==> config.mk <==
export PLATFORM = ihp-sg13g2
export DESIGN_NAME = cpu_coin_conditioner
export DESIGN_NICKNAME = d
export VERILOG_FILES = /design/src/rtl/cpu_coin_conditioner.sv
export SDC_FILE = /design/constraint.sdc
export NUM_CORES = 1
export LEC_CHECK = 0
export ABC_CLOCK_PERIOD_IN_PS = 1200
export BUFFER_PORTS_ARGS = -buffer_cell sg13g2_buf_2
export CORE_MARGIN = 25
export CORE_UTILIZATION = 50
export DETAILED_ROUTE_END_ITERATION = 8
export GPL_TIMING_DRIVEN = 0
export PLACE_DENSITY_LB_ADDON = 0.25
export SLEW_MARGIN = 20
export SYNTH_ARGS = -nofsm -noshare
export SYNTH_HDL_FRONTEND = slang
export SYNTH_SLANG_ARGS = --single-unit
==> constraint.sdc <==
create_clock -name CLK -period 1.2 [get_ports CLK]
set_input_delay 0.18 -clock CLK [delete_from_list [all_inputs] [get_ports CLK]]
set_output_delay 0.18 -clock CLK [all_outputs]
set_load 0.02 [all_outputs]
==> src/rtl/cpu_coin_conditioner.sv <==
// Coin-door conditioner: debounces the left/right coin switches and turns CPU
// counter requests into timed coin-counter coil pulses with a 3-bit backlog.
module cpu_coin_conditioner #(
  parameter int unsigned DEBOUNCE_CYCLES  = 16,
  parameter int unsigned PULSE_ON_CYCLES  = 64,
  parameter int unsigned PULSE_OFF_CYCLES = 64
) (
  input  logic       CLK,
  input  logic       RESET_AL,
  input  logic       LEFT_COIN_RAW_AL,
  input  logic       RIGHT_COIN_RAW_AL,
  input  logic       COIN_CNTR_REQ_1,
  input  logic       COIN_CNTR_REQ_2,
  output logic       LEFT_COIN_INPUT,
  output logic       RIGHT_COIN_INPUT,
  output logic       COIN_CNTR_1,
  output logic       COIN_CNTR_2,
  output logic [1:0] COIN_OVF
);

  localparam int unsigned DB_W  = 8;
  localparam int unsigned TMR_W = 16;

  typedef enum logic [1:0] {
    ST_IDLE = 2'd0,
    ST_ON   = 2'd1,
    ST_OFF  = 2'd2
  } cntr_state_e;

  // Bit 0 is the left coin / counter 1, bit 1 the right coin / counter 2.
  logic [1:0] raw_open, req_in;
  assign raw_open = {RIGHT_COIN_RAW_AL, LEFT_COIN_RAW_AL};
  assign req_in   = {COIN_CNTR_REQ_2, COIN_CNTR_REQ_1};

  logic [1:0]       sync1_q, sync1_d, sync2_q, sync2_d, sync_closed;
  logic [1:0]       filt_q, filt_d;
  logic [DB_W-1:0]  db_cnt_q [2];
  logic [DB_W-1:0]  db_cnt_d [2];

  logic [1:0]       req_q, req_d, drive_q, drive_d, ovf_q, ovf_d;
  logic [1:0]       rise, start;
  cntr_state_e      state_q [2];
  cntr_state_e      state_d [2];
  logic [2:0]       pend_q [2];
  logic [2:0]       pend_d [2];
  logic [TMR_W-1:0] tmr_q [2];
  logic [TMR_W-1:0] tmr_d [2];

  always_comb begin
    // NOTE: every signal gets a default before any branch, so no path can leave it unassigned and infer a latch.
    sync1_d     = raw_open;
    sync2_d     = sync1_q;
    sync_closed = ~sync2_q;
    filt_d      = filt_q;
    for (int i = 0; i < 2; i++) begin
      db_cnt_d[i] = '0;
      if (sync_closed[i] != filt_q[i]) begin
        if (db_cnt_q[i] == DB_W'(DEBOUNCE_CYCLES - 1)) begin
          filt_d[i] = sync_closed[i];
        end else begin
          db_cnt_d[i] = db_cnt_q[i] + 1'b1;
        end
      end
    end
  end

  always_comb begin
    req_d   = req_in;
    drive_d = drive_q;
    ovf_d   = ovf_q;
    rise    = req_in & ~req_q;
    start   = '0;
    for (int i = 0; i < 2; i++) begin
      state_d[i] = state_q[i];
      pend_d[i]  = pend_q[i];
      tmr_d[i]   = tmr_q[i];
      start[i]   = (state_q[i] == ST_IDLE) && (pend_q[i] != 3'd0);

      // A request landing on a decrement edge cancels it out and never overflows.
      if (rise[i] && !start[i]) begin
        if (pend_q[i] == 3'd7) ovf_d[i] = 1'b1;
        else                   pend_d[i] = pend_q[i] + 3'd1;
      end else if (start[i] && !rise[i]) begin
        pend_d[i] = pend_q[i] - 3'd1;
      end

      case (state_q[i])
        ST_IDLE: begin
          if (start[i]) begin
            state_d[i] = ST_ON;
            tmr_d[i]   = TMR_W'(PULSE_ON_CYCLES - 1);
            drive_d[i] = 1'b1;
          end
        end
        ST_ON: begin
          if (tmr_q[i] == '0) begin
            state_d[i] = ST_OFF;
            tmr_d[i]   = TMR_W'(PULSE_OFF_CYCLES - 1);
            drive_d[i] = 1'b0;
          end else begin
            tmr_d[i] = tmr_q[i] - 1'b1;
          end
        end
        ST_OFF: begin
          if (tmr_q[i] == '0) state_d[i] = ST_IDLE;
          else                tmr_d[i]   = tmr_q[i] - 1'b1;
        end
        default: begin
          state_d[i] = ST_IDLE;
          tmr_d[i]   = '0;
          drive_d[i] = 1'b0;
        end
      endcase
    end
  end

  // Synchronisers reset to "switch open" so reset release never looks like a coin.
  always_ff @(posedge CLK or negedge RESET_AL) begin
    if (!RESET_AL) begin
      sync1_q <= '1;
      sync2_q <= '1;
      filt_q  <= '0;
      req_q   <= '0;
      drive_q <= '0;
      ovf_q   <= '0;
      for (int i = 0; i < 2; i++) begin
        db_cnt_q[i] <= '0;
        state_q[i]  <= ST_IDLE;
        pend_q[i]   <= '0;
        tmr_q[i]    <= '0;
      end
    end else begin
      // NOTE: non-blocking so every flop samples pre-edge values whatever the statement order.
      sync1_q <= sync1_d;
      sync2_q <= sync2_d;
      filt_q  <= filt_d;
      req_q   <= req_d;
      drive_q <= drive_d;
      ovf_q   <= ovf_d;
      for (int i = 0; i < 2; i++) begin
        db_cnt_q[i] <= db_cnt_d[i];
        state_q[i]  <= state_d[i];
        pend_q[i]   <= pend_d[i];
        tmr_q[i]    <= tmr_d[i];
      end
    end
  end

  assign LEFT_COIN_INPUT  = filt_q[0];
  assign RIGHT_COIN_INPUT = filt_q[1];
  assign COIN_CNTR_1      = drive_q[0];
  assign COIN_CNTR_2      = drive_q[1];
  assign COIN_OVF         = ovf_q;

endmodule

==> Word-level counts from Yosys, hierarchy flattened <==
Index checks and enable logic that the tools add are counted.
{ "classes": {"reduce_logical": 30, "n_addsub": 8, "bitwise_logic": 5, "eq_ne": 20, "n_mux": 32} }
{ "op_table": {"columns": ["operator", "n"], "rows": [
  ["$mux W16", 6],
  ["$pmux W16 S3", 2],
  ["$logic_not A16 Y1", 2],
  ["$mux W8", 4],
  ["$sub A16 B1 Y16 const B", 2],
  ["$ne A2 B2 Y1 const B", 10],
  ["$mux W3", 6],
  ["$add A8 B1 Y8 const B", 2],
  ["$eq A8 B4 Y1 const B", 2],
  ["$reduce_and A2 Y1", 8],
  ["$mux W2", 6],
  ["$pmux W2 S3", 2],
  ["$reduce_and A3 Y1", 4],
  ["$add A3 B1 Y3 const B", 2],
  ["$eq A3 B3 Y1 const B", 2],
  ["$logic_and A1 B1 Y1", 6],
  ["$pmux W1 S3", 2],
  ["$reduce_bool A3 Y1", 2],
  ["$sub A3 B1 Y3 const B", 2],
  ["$eq A2 B1 Y1 const B", 2],
  ["$eq A2 B2 Y1 const B", 2],
  ["$logic_not A1 Y1", 4],
  ["$logic_not A2 Y1", 2],
  ["$mux W1", 4],
  ["other kinds (5)", 9]
]} }
{ "totals": {"wordCells": 112, "regBits": 70, "in_bits": 6, "output_inout_bits": 6} }

==> Depth between registers and ports, before layout <==
{ "logic_depth": {"ltp_word": 6, "mapped_depth": 8, "ltp_nobuf": 5} }

==> Worst setup path before layout <==
Ideal clock, no wire load.
{ "synth_path": {"path_type": "flip-flop to flip-flop", "startpoint": "register tmr_q[16] (netlist bit)", "endpoint": "register tmr_q[23] (netlist bit)", "t_required_ns": 1.070, "slack_ns": -0.049, "arrival_time_ns": 1.120, "setup_time_ns": 0.130, "synth_period_minus_slack_ns": 1.249, "stages_incl_launch_ff": 9, "n_path_buf": 3, "cell_sequence": "dfrbpq_1 > or4_1 > buf_4 > or3_1 > buf_4 > o21ai_1 > buf_2 > o21ai_1 > o21ai_1"} }
{ "synth_between": {"elab_chain_len": 3, "word_cells_on_any_way": 7, "cone_classes": "add/sub: 1; eq/ne: 1; mux: 3; reduce/logical: 2"} }
{ "synth_lines": {"columns": ["element", "line", "text"], "rows": [
  ["from (decl)", "46", "logic [TMR_W-1:0] tmr_q [2];"],
  ["from (signal, indexed assignment)", "144", "tmr_q[i] <= tmr_d[i];"],
  ["$sub A16 B1 Y16 or $logic_not A16 Y1 (tied branches)", null, null],
  ["$mux W16, or another cell as far along", "105", "if (tmr_q[i] == '0) state_d[i] = ST_IDLE;"],
  ["$pmux W16 S3 or $reduce_and A2 Y1 (tied branches)", null, null]
]} }
Parallel ways exist; a longest one is shown, timed or not. The select of a mux whose other input is x is not followed.
A chain may end at the register's enable or synchronous reset.

==> Worst setup path in the final report <==
{ "layout_path": {"startpoint": "register tmr_q[20] (netlist bit)", "endpoint": "register tmr_q[30] (netlist bit)"} }
Same word-level chain as after synthesis.

==> impl_results.md <==
- Number of antenna cells inserted: 0
- R2R Path Start: tmr_q[20]$_DFFE_PN0P_
- Placed Instance Area: 0.006862 mm²
- Count of buffer and inverter cells on the critical path: 2
- Pins over their fanout limit: 1
- Number of antenna violations at the first check in global routing: 0
- FF/Latch Area: 0.003446 mm²
- Final HPWL from detailed placement: 7124 µm
- Category of cells accounting for the largest share of critical-path delay: simple AND/OR/NAND/NOR gates
- Ratio of cells with drive above 1 in the final layout: 16.03%
- Crit Reg-Reg Endpoint: tmr_q[30]$_DFFE_PN0P_
- Clock buffer count from CTS: 17
- Pin count of the biggest net entering global routing: 17
- Share of the synthesized area in the top cell type: 52.46%
- Violations in the final reports: max-fanout violations, negative setup slack
- Biggest area contributors in the synthesized netlist: sg13g2_dfrbpq_1 (52%), sg13g2_o21ai_1 (6.1%), sg13g2_nor2_1 (4.4%)
- R2R setup slack: -0.05 ns
- Worst-case headroom to the max-slew limit: 87.36%
- Warnings from Yosys: 1
- Area of the multi-input gates: 0.002918 mm²
- Hold path startpoint: sync1_q[1]$_DFF_PN1_
- CP Max Fanout: 5
- Critical path start-end classification: reg -> reg
- Routed Antenna Nets: 0
- Final Slew Violations: 0
- Placed cell count: 429
- Slew at the pin closest to its max-slew limit: between 0.3 and 0.4 ns
- Final clock skew: 0.006519 ns
- Remaining routing DRC violations: 0
- Total Nets Final: 492
- Netlist Area Pre-Place: 0.006537 mm²
- Input/output buffers: 11
- Final instance area: 0.007842 mm²
- Unrepaired setup endpoints after global routing: yes
- Depth of the worst register-to-register path: 7
- Sequential-to-total area share from yosys stat: a little over half
- Root buffer selected by CTS: sg13g2_buf_4
- Post-layout min period: 1.248 ns
- Wirelength, routed: 10990 µm
- Worst setup margin: -0.04756 ns
- Number of storage elements in the synthesis netlist: 70
- Cell at the slowest stage of the critical path: sg13g2_or4_1
- Worst IR drop on VDD: 14250 µV
- Clock slew at reported path FFs: approximately 0.030 ns
- Total vias in the final route: 3121
- Gp weighted congestion: between 0.4 and 0.5
- Total global routing overflow: 0
- Startpoint types: register
- Most common cell in the synthesized netlist: sg13g2_dfrbpq_1
- Cell type with the highest aggregate area in the netlist: sg13g2_dfrbpq_1
- FMAX: 0.8016 GHz
- # H-tree levels: 4
- Fillers: ~630
- Effective utilization at floorplan: 52.42%
- Clock sink total: 70
- Final worst-path cycle share: 104.0%
- Area of the core region: 0.01247 mm²
- Worst-case clock buffer depth: 2
- Total iterations of the first detailed-routing run: 4
- First DRT Iteration DRCs: about 190
- Signal arrival time at the worst endpoint: 1.45 ns
- Cell count after synthesis: 390
- TAP cells: 0
- Synth Area per Inst: 16.76 µm²
- TritonCTS clock tree: done
- Count of distinct cell types in the synthesized netlist: 33
- Static leakage: about 340 nW
- Largest stage delay on the critical path: 0.24 ns
- Die W: 164.3 µm
- Global routing usage summed across all routing layers: 5.591%
- PD cells: around 950 mW/mm²
- Boundary Pins: 12
- Synth-to-Final Area Change: 19.96%
- First-pass GRT wire length: 17560 µm
- Crit end category: register
- Routed via count divided by cell count: 6.255
- Number of global-route vias before repair: 3063
- Leading register cell type out of synthesis: sg13g2_dfrbpq_1
- Final Power: 0.007460 W
- Endpoint with the worst hold slack: sync2_q[1]$_DFF_PN1_
- Routed length per placed instance: 22.02 µm
- Number of endpoints with negative hold slack in the final report: 0
- Number of setup violations in the final report: 10
- Y dimension of the die: 164.3 µm
- Insertion delay to the later sink of the worst-skew pair: 0.33 ns
- Worst Hold Depth: 0
- Number of rows in the core area: 29
- Worst hold path class: reg -> reg
- Net count of the mapped netlist: slightly below 400
- Commonest cells post-synth: sg13g2_dfrbpq_1 (70), sg13g2_o21ai_1 (44), sg13g2_nor2_1 (40)
- Die footprint: 0.02701 mm²
- Number of non-filler instances in the completed layout: between 400 and 500
- Max Cap Viol: 0
- Critical path, cell by cell: or4_1, or3_1, buf_1, buf_2, nor3_2, nand4_1, o21ai_1
- Required time worst endpoint: 1.40 ns
- Result of the run: complete, but fails checks
-- worst max-delay path by stage --
stage | endpoint | slack [ns] | cells past startpoint | from
2_1_floorplan | tmr_q[23]$_DFFE_PN0P_ | -0.02 | 8 | tmr_q[17]$_DFFE_PN0P_
3_3_place_gp | tmr_q[8]$_DFFE_PN0P_ | -0.20 | 5 | tmr_q[4]$_DFFE_PN0P_
3_5_place_dp | tmr_q[19]$_DFFE_PN0P_ | -0.43 | 9 | tmr_q[17]$_DFFE_PN0P_
4_1_cts | tmr_q[24]$_DFFE_PN0P_ | -0.12 | 9 | tmr_q[16]$_DFFE_PN0P_
6_report | tmr_q[30]$_DFFE_PN0P_ | -0.05 | 7 | tmr_q[20]$_DFFE_PN0P_
5_1_grt | tmr_q[24]$_DFFE_PN0P_ | -0.12 | 7 | tmr_q[20]$_DFFE_PN0P_
-- power breakdown --
part	internal (W)	switching (W)
logic	0.000745	0.000922
registers	0.00379	0.000256
clock network	0.00108	0.000676
total	0.00561	0.00185
-- layout by cell type (no fill, tap or decap), drive strengths merged, types with 7 or more instances in the layout --
master	Yosys	final
nor2b	11	11
buf	17	112
xnor2	12	12
nor4	10	10
nand3	17	17
a221oi	14	14
nor2	40	40
nand2b	7	7
nor3	12	12
dfrbpq	70	70
xor2	12	12
or2	10	10
o21ai	44	44
a21oi	23	23
inv	26	36
nand2	24	24
-- layer usage --
metal | wire (µm) | global-route usage, % | vias to the layer above
Metal2 | 5924 | 13.75 | 1440
Metal3 | 4793 | 9.025 | 52
Metal5 | 2 | 0 | -
Metal1 | - | - | 1627
Metal4 | 270 | 0.1019 | 2
-- cells by family after synthesis --
logic type             share of synthesized area (%)
AND/OR/NAND/NOR                                22.40
AO/OA/AOI/OAI                                  13.88
flip-flops                                     52.46
buffers and inverters                          4.552
XOR/XNOR                                       5.329
multiplexers                                   1.388
-- sequential cells by signal, summed over array words and instances (netlist names) --
signal,count
sync2_q,2
db_cnt_q,16
state_q,4
filt_q,2
sync1_q,2
req_q,2
COIN_OVF,2
tmr_q,32
pend_q,6
drive_q,2
-- final cells by class --
| type | count | area share (%) |
|---|---|---|
| timing repair buffer | 83 | 9.648 |
| clock inverter | 10 | 0.6941 |
| multi-input combinational | 277 | 37.21 |
| buffer | 11 | 1.249 |
| clock buffer | 22 | 5.460 |
| sequential | 70 | 43.94 |
| inverter | 26 | 1.805 |
-- stage by stage --
| step | setup TNS (ns) | hold slack [ns] | worst slack [ns] | util, % |
|---|---|---|---|---|
| 2_1_floorplan | -0.05798 | 0.1836 | -0.01845 | - |
| 3_3_place_gp | -9.087 | 0.1843 | -0.1990 | 53.40 |
| 3_5_place_dp | -7.799 | 0.1842 | -0.4298 | 55.03 |
| 4_1_cts | -1.213 | 0.1935 | -0.1247 | 60.86 |
| 5_1_grt | -1.859 | 0.2016 | -0.1158 | 62.88 |
| 6_report | -0.2324 | 0.1933 | -0.04756 | 62.88 |
-- repair_timing --
| item | 4_1_cts | 5_1_grt |
|---|---|---|
| setup buffers | 17 | 28 |
| hold buffers | 4 | 0 |
| resized for setup | 24 | 30 |
| endpoints found under the setup margin | 38 | 40 |
| endpoints found under the hold margin | 4 | 0 |
| pin swaps | 20 | 19 |
No activity file was read; power rests on OpenSTA's default activity.
